`src/rtl/min_sec_countdown.sv`:
```
// BCD MM:SS countdown timer: preset load, 1 Hz decrement in RUN, stop at 00:00,
// then hold ALARM for ALARM_TICKS ticks. State changes take effect on the clock edge that samples the inputs.
module min_sec_countdown #(
  parameter int unsigned ALARM_TICKS = 10
) (
  input  logic       clk_i,
  input  logic       rst_n_i,
  input  logic       tick_i,
  input  logic       clr_i,
  input  logic       load_i,
  input  logic [2:0] ld_mh_i,
  input  logic [3:0] ld_ml_i,
  input  logic [2:0] ld_sh_i,
  input  logic [3:0] ld_sl_i,
  input  logic       start_i,
  input  logic       stop_i,
  output logic [2:0] mh_o,
  output logic [3:0] ml_o,
  output logic [2:0] sh_o,
  output logic [3:0] sl_o,
  output logic       busy_o,
  output logic       zero_p_o,
  output logic       alarm_o
);

  typedef enum logic [1:0] {S_IDLE, S_RUN, S_PAUSE, S_DONE} state_e;

  localparam logic [7:0] ALARM_LIMIT = 8'(ALARM_TICKS);

  state_e     state_q, state_d;
  logic [2:0] mh_q, mh_d;
  logic [3:0] ml_q, ml_d;
  logic [2:0] sh_q, sh_d;
  logic [3:0] sl_q, sl_d;
  logic [7:0] alarm_cnt_q, alarm_cnt_d;
  logic       zero_p_q, zero_p_d;

  logic [2:0] dec_mh, ld_mh_c, ld_sh_c, dec_sh;
  logic [3:0] dec_ml, dec_sl, ld_ml_c, ld_sl_c;
  logic       borrow_sl, borrow_sh, borrow_ml, dec_zero, count_nz;
  logic [7:0] alarm_inc;

  // Borrow chain: each digit only moves when every lower digit wrapped.
  always_comb begin
    borrow_sl = (sl_q == 4'd0);
    dec_sl    = borrow_sl ? 4'd9 : sl_q - 4'd1;
    dec_sh    = borrow_sl ? ((sh_q == 3'd0) ? 3'd5 : sh_q - 3'd1) : sh_q;
    borrow_sh = borrow_sl && (sh_q == 3'd0);
    dec_ml    = borrow_sh ? ((ml_q == 4'd0) ? 4'd9 : ml_q - 4'd1) : ml_q;
    borrow_ml = borrow_sh && (ml_q == 4'd0);
    dec_mh    = borrow_ml ? mh_q - 3'd1 : mh_q;
    dec_zero  = (dec_mh == 3'd0) && (dec_ml == 4'd0) && (dec_sh == 3'd0) && (dec_sl == 4'd0);
    count_nz  = |{mh_q, ml_q, sh_q, sl_q};
    ld_mh_c   = (ld_mh_i > 3'd5) ? 3'd5 : ld_mh_i;
    ld_ml_c   = (ld_ml_i > 4'd9) ? 4'd9 : ld_ml_i;
    ld_sh_c   = (ld_sh_i > 3'd5) ? 3'd5 : ld_sh_i;
    ld_sl_c   = (ld_sl_i > 4'd9) ? 4'd9 : ld_sl_i;
    alarm_inc = alarm_cnt_q + 8'd1;
  end

  always_comb begin
    state_d     = state_q;
    mh_d        = mh_q;
    ml_d        = ml_q;
    sh_d        = sh_q;
    sl_d        = sl_q;
    alarm_cnt_d = alarm_cnt_q;
    zero_p_d    = 1'b0;
    if (clr_i) begin
      state_d     = S_IDLE;
      mh_d        = 3'd0;
      ml_d        = 4'd0;
      sh_d        = 3'd0;
      sl_d        = 4'd0;
      alarm_cnt_d = 8'd0;
    end else if (load_i && state_q != S_RUN) begin
      mh_d = ld_mh_c;
      ml_d = ld_ml_c;
      sh_d = ld_sh_c;
      sl_d = ld_sl_c;
      if (state_q == S_DONE) state_d = S_IDLE;
    end else begin
      unique case (state_q)
        S_IDLE: begin
          if (!stop_i && start_i && count_nz) state_d = S_RUN;
        end
        S_RUN: begin
          if (stop_i) begin
            state_d = S_PAUSE;
          end else if (tick_i) begin
            mh_d = dec_mh;
            ml_d = dec_ml;
            sh_d = dec_sh;
            sl_d = dec_sl;
            if (dec_zero) begin
              state_d     = S_DONE;
              zero_p_d    = 1'b1;
              alarm_cnt_d = 8'd0;
            end
          end
        end
        S_PAUSE: begin
          // A preset of 00:00 loaded while paused must not restart the count.
          if (!stop_i && start_i && count_nz) state_d = S_RUN;
        end
        S_DONE: begin
          if (start_i || stop_i) begin
            state_d = S_IDLE;
          end else if (tick_i) begin
            alarm_cnt_d = alarm_inc;
            if (alarm_inc >= ALARM_LIMIT) state_d = S_IDLE;
          end
        end
        default: state_d = S_IDLE;
      endcase
    end
  end

  always_ff @(posedge clk_i or negedge rst_n_i) begin
    if (!rst_n_i) begin
      state_q     <= S_IDLE;
      mh_q        <= 3'd0;
      ml_q        <= 4'd0;
      sh_q        <= 3'd0;
      sl_q        <= 4'd0;
      alarm_cnt_q <= 8'd0;
      zero_p_q    <= 1'b0;
    end else begin
      state_q     <= state_d;
      mh_q        <= mh_d;
      ml_q        <= ml_d;
      sh_q        <= sh_d;
      sl_q        <= sl_d;
      alarm_cnt_q <= alarm_cnt_d;
      zero_p_q    <= zero_p_d;
    end
  end

  assign mh_o     = mh_q;
  assign ml_o     = ml_q;
  assign sh_o     = sh_q;
  assign sl_o     = sl_q;
  assign busy_o   = (state_q == S_RUN);
  assign alarm_o  = (state_q == S_DONE);
  assign zero_p_o = zero_p_q;

endmodule

```
`config.mk`:
```
export PLATFORM = asap7
export DESIGN_NAME = min_sec_countdown
export DESIGN_NICKNAME = d
export VERILOG_FILES = /design/src/rtl/min_sec_countdown.sv
export SDC_FILE = /design/constraint.sdc
export NUM_CORES = 1
export LEC_CHECK = 0
export BUFFER_PORTS_ARGS = -buffer_cell BUFx4_ASAP7_75t_R
export CORE_UTILIZATION = 30
export CORNER = TC
export CTS_CLUSTER_DIAMETER = 40
export DETAILED_ROUTE_END_ITERATION = 10
export SYNTH_ARGS = -nofsm -noshare
export SYNTH_HDL_FRONTEND = slang
export SYNTH_SLANG_ARGS = --single-unit
```
`constraint.sdc`:
```
# times in ps, capacitances in fF
create_clock -name clk_i -period 784 [get_ports clk_i]
set_clock_uncertainty 5 [all_clocks]
set_input_delay 39.2 -clock clk_i [delete_from_list [all_inputs] [get_ports clk_i]]
set_output_delay 39.2 -clock clk_i [all_outputs]
set_load 2 [all_outputs]
```
; ---- Word-level counts from Yosys, hierarchy flattened
; Index checks and enable logic that the tools add are counted.
[totals]
reg_bits = 25
input_bits = 21
out_inout_bits = 17
[classes]
addsub = 5
n_lt_le_gt_ge = 5
n_eq_ne = 17
muxes = 55
reduce_logical = 26
[ops]
columns = cell, n
row1 = $mux W4, 15
row2 = $mux W8, 7
row3 = $mux W3, 15
row4 = $mux W2, 10
row5 = $logic_not A4 Y1, 4
row6 = $pmux W8 S2, 1
row7 = $ne A3 B3 Y1 const B, 5
row8 = $reduce_or A14 Y1, 1
row9 = $ne A5 B3 Y1 const B, 2
row10 = $logic_not A3 Y1, 3
row11 = $reduce_bool A3 Y1, 3
row12 = $add A8 B1 Y8 const B, 1
row13 = $ge A8 B4 Y1 const B, 1
row14 = $gt A4 B4 Y1 const B, 2
row15 = $logic_and A1 B1 Y1, 8
row16 = $sub A4 B1 Y4 const B, 2
row17 = $reduce_and A7 Y1, 1
row18 = $gt A3 B3 Y1 const B, 2
row19 = $mux W1, 6
row20 = $ne A3 B2 Y1 const B, 2
row21 = $pmux W2 S3, 1
row22 = $reduce_and A6 Y1, 1
row23 = $sub A3 B1 Y3 const B, 2
row24 = $ne A5 B2 Y1 const B, 1
row25 = 11 further kinds, 12

; ---- Logic depth before layout (Yosys ltp)
; Gate-level depths: netlist of the first run.
[depth]
ltp_word = 14
ltp_mapped = 8
ltp_nobuf = 6

; ---- Worst setup path after synthesis of the first run
; No wires, ideal clock.
[synth_path]
kind = flip-flop to flip-flop
start = register sl_q[0] (netlist: sl_o[0])
end = register alarm_cnt_q[4]
setup_ps = 18.9
t_arrival_ps = 271.6
t_required_ps = 760.1
slack_ps = 488.4
path_stages_with_launch = 7
cell_sequence = DFFASRHQNx1 > AND3x1 > AND5x1 > AO21x1 > AND4x2 > OA211x2 > AO21x2
[synth_via]
elab_chain_cells = 10
[synth_lines]
columns = item, line
row1 = from (decl), 34  ; logic [3:0] sl_q, sl_d;
row2 = from (signal assigned), 133  ; sl_q <= sl_d;
row3 = "parallel branches: the longest is 7 deep, another holds $sub A4 B1 Y4", --
row4 = $logic_and A1 B1 Y1 (*), 52  ; dec_zero = (dec_mh == 3'd0) && (dec_ml == 4'd0) && (dec_sh == 3'd0) && (dec_sl == 4'd0);
row5 = $ne A3 B2 Y1 (no source line) (*), --
row6 = $reduce_and A7 Y1 (no source line) (*), --
row7 = to (signal assigned), 134  ; alarm_cnt_q <= alarm_cnt_d;
row8 = to (decl), 35  ; logic [7:0] alarm_cnt_q, alarm_cnt_d;
; Every way passes the cells marked *.
; A chain may end at the register's enable or synchronous reset.

; ---- Final worst setup path of the first run
[layout_path]
start = register state_q[0]
end = register sh_q[0] (netlist: sh_o[0])
[layout_via]
elab_chain_cells = 4
[layout_lines]
columns = item, line
row1 = from (decl), 30  ; state_e state_q, state_d;
row2 = from (signal assigned), 129  ; state_q <= state_d;
row3 = $ne A2 B1 Y1, 76  ; end else if (load_i && state_q != S_RUN) begin
row4 = $logic_and A1 B1 Y1, 76
row5 = $ne A3 B2 Y1 (no source line) (tied with other cells), --
row6 = $reduce_and A3 Y1 (no source line) / $mux W3 (equally long branches), --
row7 = to (signal assigned), 124  ; sh_q <= 3'd0;
row8 = to (signal assigned), 132  ; sh_q <= sh_d;
row9 = to (decl), 33  ; logic [2:0] sh_q, sh_d;
; Several ways; a longest one is shown, not always the timed one.

==> results of run 1 <==
-- area by class of cell --
class / instances / area share [%]
clock buffer: 4 / 1.19
inverter: 36 / 4.44
multi-input combinational: 160 / 47.5
sequential: 25 / 26.7
tap: 70 / 5.76
tie: 25 / 3.09
timing repair buffer: 40 / 11.3
-- cells in the final DEF (no fill, tap or decap) --
master,instances
AND3x4,1
NOR2x1,8
AOI21x1,7
OA21x2,10
OAI22x1,1
AND3x1,16
AND4x2,2
BUFx2,6
OAI21x1,11
BUFx10,1
AO221x1,4
XNOR2x1,1
TIEHIx1,25
AO21x1,20
OA31x2,2
OR4x2,1
OR5x1,2
AOI22x1,1
AND5x1,2
OR2x2,4
OA211x2,4
DFFASRHQNx1,25
BUFx4,37
AOI211x1,1
OR3x1,10
AO21x2,5
AND2x2,11
AO33x2,1
INVx1,36
AO32x1,7
NAND3x1,1
XNOR2x2,3
NAND2x1,11
AO22x1,4
AND4x1,5
OR4x1,4
-- stage by stage --
| step | setup WS [ps] | hold WS, ps |
|---|---|---|
| after global routing | 432 | 1.23 |
| after global placement | 450 | 49.2 |
| after floorplan | 488 | 13.0 |
| after CTS | 447 | 2.29 |
| final | 441 | 3.80 |
| after detailed placement | 450 | 49.1 |
-- critical path, stage by stage, from the launching register on --
cell and delay (ps):
DFFASRHQNx1 94, INVx1 32, AND4x1 45, OR3x1 69, OA211x2 60, AOI21x1 13
-- registers in the layout (all words and copies together), names as in the netlist --
register and cells:
alarm_cnt_q 8, mh_o 3, ml_o 4, sh_o 3
sl_o 4, state_q 2, zero_p_o 1
-- metal layers --
layer / GRT usage, % / wire [um] / vias up
M1: - / - / 918
M2: 14.6 / 277 / 1402
M3: 11.4 / 302 / 140
M4: 1.22 / 56 / 28
M5: 1.62 / 27 / 0
M6: 0 / 0 / 0
M7: 0 / 0 / -
-- logic make-up after synthesis --
group	after synthesis	share of synthesized area, %
flops	25	33.0
other cells	1	0.152
buf+inv	46	8.32
xor+xnor	4	2.28
compound gates	78	30.7
simple gates	78	25.6
-- power groups by stage --
stage / sequential, uW / clock (uW) / combinational [uW]
floorplan: 53.7 / 0 / 107
detailed placement: 60.2 / 0 / 128
CTS: 59.2 / 22.5 / 129
finish: 59.3 / 22.0 / 129
global route: 60.6 / 23.3 / 135
global placement: 60.3 / 0 / 128
-- worst paths after layout --
check / from / endpoint / cells after the start
setup / recovery: state_q[0] / sh_o[0] / 5
hold / removal: ld_sl_i[2] / sl_o[2] / 2
setup reg to reg: state_q[0] / sh_o[0] / 5
hold reg to reg: alarm_cnt_q[6] / alarm_cnt_q[6] / 1
max in group asynchronous: rst_n_i / ml_o[0] / 4
min in group asynchronous: rst_n_i / alarm_cnt_q[7] / 3
==> metrics.yaml, run 1 <==
run_status:
  outcome: "complete, no violations"
synthesis:
  synth-seq-cells: 25
  synthFlopType: "DFFASRHQNx1"
  ys_seq_area_share_pct: 33.0
  netlist_area_um2: 28.7
  synthDistinctLibCells: 36
  ys_top_cells_by_area: "DFFASRHQNx1 (33%), AO21x1 (6.1%), INVx1 (5.5%)"
  syn_inst: 232
  async_reset_ff_share_pct: 100
  ys_warn_count: 1
  avgSynthCellArea_um2: 0.124
  synth_commonest_cells: "INVx1 (36), DFFASRHQNx1 (25), AO21x1 (20)"
  synth_top_cell_by_area: "DFFASRHQNx1"
  synth_top_area_share_pct: 33.0
  yosysMostFrequentCell: "INVx1"
die:
  die_area_um2: 139
  die_h_um: 11.8
  std_cell_rows: 35
  ios: 38
  initial_core_util_pct: 31.3
  core_um2: 91.9
  die_w_um: 11.8
pwr:
  power_uw: 211
  peakVddDrop_v: 0.00125
  combPwrFrac_pct: 61.4
  switching_power_uw: 95.4
  clkPwrFrac_pct: 10.4
  p_int_uw: 115
  seqPwrFrac_pct: 28.1
  switching_share_pct: 45.3
  leakage_uw: 0.0263
  power_density_nw_per_um2: 5950
final_layout:
  area_growth_pct: 23.3
  fill_cells: 466
  fin_util_pct: 38.6
  n_antenna_cell: 0
  ff_latch_area_um2: 9.48
  finalNonFillerCells: 360
  stdcell_area_um2: 35.4
  nets: 312
  multi_input_area_um2: 16.8
  drive_gt1_share_pct: 30.3
clocking:
  cts_buffers: 3
  insertion_delay_ps: 52
  clkTransAtPathRegs_ps: 48
  cts.sinks: 25
  cts_setup_buffers: 0
  cts_hold_buf: 3
  htreeDepth: 1
  clockBufferDepth: 2
  ctsResizeCount: 0
  cts_tree: "built"
  clock-root-buffer: "BUFx2"
global_route:
  grt_pass1_wl_mm: 1.07
  grt_pass1_vias: 2249
  grt_max_degree: 17
  grt_usage_pct: 5.90
  grt_overflow: 0
placed_design:
  place_area_um2: 34.8
  gp_congestion: 0.566
  dp.cells: 353
  port_buffers: 37
  hpwl_um: 508
worst_setup_path:
  worst_ep_required_time_ps: 813
  cp.arrival_ps: 371
  end_kind: "flop"
  path_max_fanout: 12
  critPathKind: "flop to flop"
  timing.critical_path.from_type: "flop"
  reg2reg_slack_ps: 441
timing:
  fmax_mhz: 2920
  hold_viol: 0
  rsz0062_at_grt: "no"
  timing.final.crit_period_ps: 343
  slew_violations: 0
  finalSetupViolCount: 0
  post-route-period-util_pct: 43.7
  slew-limit-headroom_pct: 70.5
  max_slew.worst_pin.slew_ps: 94.4
  setup_tns_ps: 0
route:
  viasPerCell: 6.91
  vias: 2488
  remaining_drc_errors: 0
  avgRoutedWirePerCell_um: 1.84
  drtIter0Drc: 99
  ant_nets: 0
  drt-total-wl_um: 663
  firstDrtPassIters: 3
hold_path:
  hold_path.class: "input pin to flop"
flow_run:
  maxCapViolCount: 0
Note: power is estimated with default switching activity, not from simulation.
==> run 2, diff against run 1 <==
==> constraint.sdc (replaced) <==
# times in ps, capacitances in fF
create_clock -name clk_i -period 290 [get_ports clk_i]
set_clock_uncertainty 5 [all_clocks]
set_input_delay 14.5 -clock clk_i [delete_from_list [all_inputs] [get_ports clk_i]]
set_output_delay 14.5 -clock clk_i [all_outputs]
set_load 2 [all_outputs]
==> metrics.yaml, run 2 (same netlist as run 1, synthesis figures left out) <==
pwr:
  leakage_uw: 0.0323  # +23%
  power_density_nw_per_um2: 16200  # +170%
  peakVddDrop_v: 0.00332  # +170%
route:
  avgRoutedWirePerCell_um: 1.75  # -5.2%
  drtIter0Drc: 50  # -49%
  drt-total-wl_um: 700  # +5.6%
  ant_nets: 0  # unchanged
  viasPerCell: 6.47  # -6.4%
  vias: 2595  # +4.3%
  remaining_drc_errors: 0  # unchanged
  firstDrtPassIters: 4  # +1
die:
  initial_core_util_pct: 31.3  # unchanged
  die_h_um: 11.8  # unchanged
  die_area_um2: 139  # unchanged
  core_um2: 91.9  # unchanged
  die_w_um: 11.8  # unchanged
  std_cell_rows: 35  # unchanged
  ios: 38  # unchanged
global_route:
  grt_pass1_wl_mm: 1.13  # +5.6%
  grt_overflow: 0  # unchanged
  grt_usage_pct: 6.31  # +0.41 points
  grt_pass1_vias: 2452  # +9.0%
  grt_max_degree: 26  # +9
timing:
  fmax_mhz: 3400  # +16%
  slew-limit-headroom_pct: 65.1  # -5.4 points
  setup_tns_ps: -18.0  # -18.0 ps
  timing.final.crit_period_ps: 294  # -48.3 ps
  hold_viol: 0  # unchanged
  fin_ws_ps: -4.30  # -446 ps
  post-route-period-util_pct: 101  # +58 points
  slew_violations: 0  # unchanged
  rsz0062_at_grt: "yes"
  max_slew.worst_pin.slew_ps: 112  # +17.2 ps
  finalSetupViolCount: 7  # +7
placed_design:
  gp_congestion: 0.560  # -1.0%
  hpwl_um: 554  # +9.0%
  dp.cells: 381  # +7.9%
  port_buffers: 37  # unchanged
clocking:
  cts_tree: "built"
  htreeDepth: 1  # unchanged
  cts.sinks: 25  # unchanged
  clkTransAtPathRegs_ps: 44  # -4 ps
  clock-root-buffer: "BUFx2"
  clockBufferDepth: 2  # unchanged
  insertion_delay_ps: 51  # about the same
  cts_buffers: 3  # unchanged
worst_setup_path:
  critPathKind: "flop to flop"
  timing.critical_path.from_type: "flop"
  cp.arrival_ps: 340  # -31 ps
  path_max_fanout: 7  # -5
  end_kind: "flop"
  worst_ep_required_time_ps: 336  # -477 ps
final_layout:
  fill_cells: 507  # +8.8%
  n_antenna_cell: 0  # unchanged
  ff_latch_area_um2: 9.48  # unchanged
  area_growth_pct: 35.5
  layout_common_cells: "BUFx4 (37), INVx1 (35), BUFx3 (32)"
  finalNonFillerCells: 401  # +11%
  top_register: "alarm_cnt_q"
  layout_commonest_cell: "BUFx4"
  drive_gt1_share_pct: 39.9  # +9.5 points
  multi_input_area_um2: 16.9  # +0.17%
  nets: 353  # +13%
  largest_reg_flops: 8  # unchanged
run_status:
  violations: "negative setup slack"
  outcome: "finished with violations"
hold_path:
  hold_path.class: "input pin to flop"
flow_run:
  maxCapViolCount: 0  # unchanged
## run 2: cell count changes in the layout (fill, tap and decap cells not counted)
cell / change
INVx2: +1
BUFx10: -1
BUFx6f: +2
AND3x1: -2
BUFx3: +32
BUFx2: +8
AND3x2: +2
INVx1: -1
## run 2: cell type report
class	instances	share of cell area, %
multi-input combinational	160	43.3
sequential	25	24.3
timing repair buffer	81	19.5
tap	70	5.24
inverter	36	4.08
tie	25	2.81
clock buffer	4	0.749
## run 2: per-layer routing
metal	track usage (%)	vias up	routed length [um]
M5	1.96	0	30
M1	-	999	-
M3	13.3	151	345
M7	0	-	0
M6	0	0	0
M2	14.3	1416	268
M4	1.16	29	56
## run 2: worst max-delay path, stage by stage, from the launching register on
cell and delay (ps):
DFFASRHQNx1 76, AND3x2 45, AND5x1 44, AO21x1 17, AND4x2 42, OAI21x1 28, AO21x2 35
## run 2: per-stage QoR
step | setup WS, ps | utilization (%) | power (uW) | hold slack, ps | instance area [um^2]
after floorplan | 1.51 | - | 436 | -11.7 | 29.8
after global routing | -8.90 | 42.4 | 660 | 1.81 | 38.9
after global placement | -1.30 | 40.6 | 569 | 23.8 | 37.3
after detailed placement | -5.51 | 40.6 | 570 | 24.4 | 37.3
after CTS | -2.36 | 41.8 | 618 | 0.0210 | 38.4
final | -4.30 | 42.4 | 632 | 1.91 | 38.9
## run 2: final timing paths
kind / slack, ps / cells after the start / end / from
worst min-delay path: 2 / 3 / ml_o[3] / ld_ml_i[3]
worst min register to register: 58 / 1 / alarm_cnt_q[6] / alarm_cnt_q[6]
worst max register to register: -4 / 6 / alarm_cnt_q[4] / sl_o[1]
min in group asynchronous: 4 / 3 / state_q[0] / rst_n_i
max in group asynchronous: 247 / 3 / ml_o[2] / rst_n_i
worst max-delay path: -4 / 6 / alarm_cnt_q[4] / sl_o[1]
## run 2: what timing repair did
action | in CTS | in global routing
hold buffers | 8 | 2
setup buffers | 2 | 4
gates cloned | 0 | 0
pin swaps | 2 | 1
resized for setup | 0 | 1
setup endpoints to repair | 8 | 8
hold endpoints to repair | 29 | 2
## run 2: where the power goes
group | internal (uW) | leakage (uW) | switching (uW)
clock network | 14.2 | 0.000273 | 31.7
registers | 114 | 0.00377 | 24.1
logic | 234 | 0.0282 | 215
==> run 3, diff against run 2 <==
--- a/config.mk
+++ b/config.mk
@@ -10,6 +10,7 @@
 export CORNER = TC
 export CTS_CLUSTER_DIAMETER = 40
 export DETAILED_ROUTE_END_ITERATION = 10
+export MAX_ROUTING_LAYER = M5
 export SYNTH_ARGS = -nofsm -noshare
 export SYNTH_HDL_FRONTEND = slang
 export SYNTH_SLANG_ARGS = --single-unit
==> metrics.yaml, run 3 (same netlist as run 1, synthesis figures left out) <==
placed_design:
  port_buffers: 37  # unchanged
  hpwl_um: 549  # -0.81%
  gp_congestion: 0.604  # +7.7%
  dp.cells: 381  # unchanged
timing:
  finalSetupViolCount: 8  # +1
  fin_ws_ps: -5.33  # -1.03 ps
  max_slew.worst_pin.slew_ps: 112  # +0.228 ps
  worst_hold_slack_ps: 0.186  # -1.73 ps
  timing.final.crit_period_ps: 295  # +1.03 ps
  rsz0062_at_grt: "yes"
  slew-limit-headroom_pct: 65.1  # -0.071 points
  post-route-period-util_pct: 102  # +0.36 points
  hold_viol: 0  # unchanged
  slew_violations: 0  # unchanged
  fmax_mhz: 3390  # -0.35%
route:
  avgRoutedWirePerCell_um: 1.75  # +0.25%
  drt-total-wl_um: 700  # unchanged
  remaining_drc_errors: 0  # unchanged
  ant_nets: 0  # unchanged
  viasPerCell: 6.30  # -2.7%
  drtIter0Drc: 47  # -6.0%
  vias: 2519  # -2.9%
  firstDrtPassIters: 4  # unchanged
worst_setup_path:
  crit_family: "simple AND/OR/NAND/NOR gates"
  worst_ep_required_time_ps: 336  # about the same
  crit_chain: "AND3x2 > AND5x1 > AO21x1 > AND4x2 > OAI21x1 > AO21x2"
  cpPeakStageDelay_ps: 76  # about the same
  r2r_cells: 6  # unchanged
  end_kind: "flop"
  timing.critical_path.from_type: "flop"
  crit_buf_inv: 0  # unchanged
  crit_cells: 6  # unchanged
  cp.arrival_ps: 341  # about the same
  critPathKind: "flop to flop"
  path_max_fanout: 7  # unchanged
  crit_slowest_cell: "DFFASRHQNx1"
global_route:
  grt_usage_pct: 8.19  # +1.9 points
  use_m3_pct: 12.7  # -0.58 points
  grt_overflow: 0  # unchanged
  gr-usage-m2_pct: 14.8  # +0.53 points
  grt_max_degree: 26  # unchanged
  use_m4_pct: 1.22  # +0.058 points
  grt_pass1_wl_mm: 1.12  # -0.97%
  top_usage_layer: "M2"
  grt_pass1_vias: 2381  # -2.9%
die:
  core_um2: 91.9  # unchanged
  die_w_um: 11.8  # unchanged
  die_h_um: 11.8  # unchanged
  std_cell_rows: 35  # unchanged
  die_area_um2: 139  # unchanged
  ios: 38  # unchanged
  initial_core_util_pct: 31.3  # unchanged
pwr:
  seqPwrFrac_pct: 21.5  # -0.3 points
  power_uw: 636  # +0.59%
  power_density_nw_per_um2: 16300  # +0.67%
  switching_share_pct: 42.9  # +0.16 points
  combPwrFrac_pct: 71.1  # about the same
  p_int_uw: 363  # +0.32%
  clkPwrFrac_pct: 7.3  # about the same
  switching_power_uw: 273  # +0.97%
  peakVddDrop_v: 0.00332  # about the same
  leakage_uw: 0.0321  # -0.66%
clocking:
  cts.sinks: 25  # unchanged
  cts_tree: "built"
  clockBufferDepth: 2  # unchanged
  clkTransAtPathRegs_ps: 46  # +2 ps
  insertion_delay_ps: 52  # about the same
  htreeDepth: 1  # unchanged
  cts_buffers: 3  # unchanged
  clock-root-buffer: "BUFx2"
final_layout:
  fill_cells: 499  # -1.6%
  fin_util_pct: 42.4  # about the same
  largest_reg_flops: 8  # unchanged
  layout_commonest_cell: "BUFx4"
  area_growth_pct: 35.4  # about the same
  finalNonFillerCells: 400  # -0.25%
  layout_common_cells: "BUFx4 (37), INVx1 (35), BUFx3 (31)"
  n_antenna_cell: 0  # unchanged
  drive_gt1_share_pct: 40.0  # +0.12 points
  top_register: "alarm_cnt_q"
  nets: 352  # -0.28%
flow_run:
  maxCapViolCount: 0  # unchanged
run_status:
  outcome: "finished with violations"
  violations: "negative setup slack"
hold_path:
  hold_path.class: "input pin to flop"
  hold-path-cell-count: 3  # unchanged
==> run 3: what timing repair did <==
item,in CTS,in global routing
resized for setup,0,2
pin swaps,2,0
setup endpoints to repair,8,9
setup buffers,3,2
hold buffers,9,1
hold endpoints to repair,30,1
==> run 3: per-stage QoR <==
step	area (um^2)	setup slack, ps	setup TNS, ps
final	38.9	-5.33	-32.6
after global routing	38.9	-8.81	-58.1
after CTS	38.6	-2.48	-11.2
after detailed placement	37.3	-3.35	-17.7
after global placement	37.3	-1.82	-8.20
after floorplan	29.8	1.51	0
==> run 3: power by group through the flow <==
stage	combinational [uW]	sequential [uW]	clock [uW]
finish	452	137	46.7
global route	473	140	50.1
CTS	444	138	46.9
detailed placement	428	142	0
global placement	428	141	0
floorplan	290	146	0
==> run 3: metal layers <==
layer / vias to the layer above / routed length [um]
M4: 28 / 55
M6: 0 / 0
M5: 0 / 27
M3: 130 / 339
M7: - / 0
M1: 998 / -
M2: 1363 / 277
==> run 3: final timing paths <==
path / start / endpoint / slack [ps]
max: sl_o[1] / alarm_cnt_q[7] / -5
min: ld_ml_i[3] / ml_o[3] / 0.2
max reg2reg: sl_o[1] / alarm_cnt_q[7] / -5
min reg2reg: alarm_cnt_q[6] / alarm_cnt_q[6] / 57
max in group asynchronous: rst_n_i / mh_o[1] / 248
min in group asynchronous: rst_n_i / state_q[0] / 4
==> run 3: worst reg2reg max path, delay by kind of cell (launching register included) <==
kind / cells / stage delay (ps)
and+or+nand+nor: 3 / 133
AOI/OAI and AO/OA: 3 / 81
DFF: 1 / 76
==> run 3: final cells by class <==
class / count / area (um^2) / area share (%)
Timing Repair Buffer: 80 / 7.51 / 19.3
Inverter: 36 / 1.59 / 4.08
Multi-Input combinational cell: 160 / 16.9 / 43.5
Tap cell: 70 / 2.04 / 5.25
Clock buffer: 4 / 0.292 / 0.749
Sequential cell: 25 / 9.48 / 24.4
Tie cell: 25 / 1.09 / 2.81
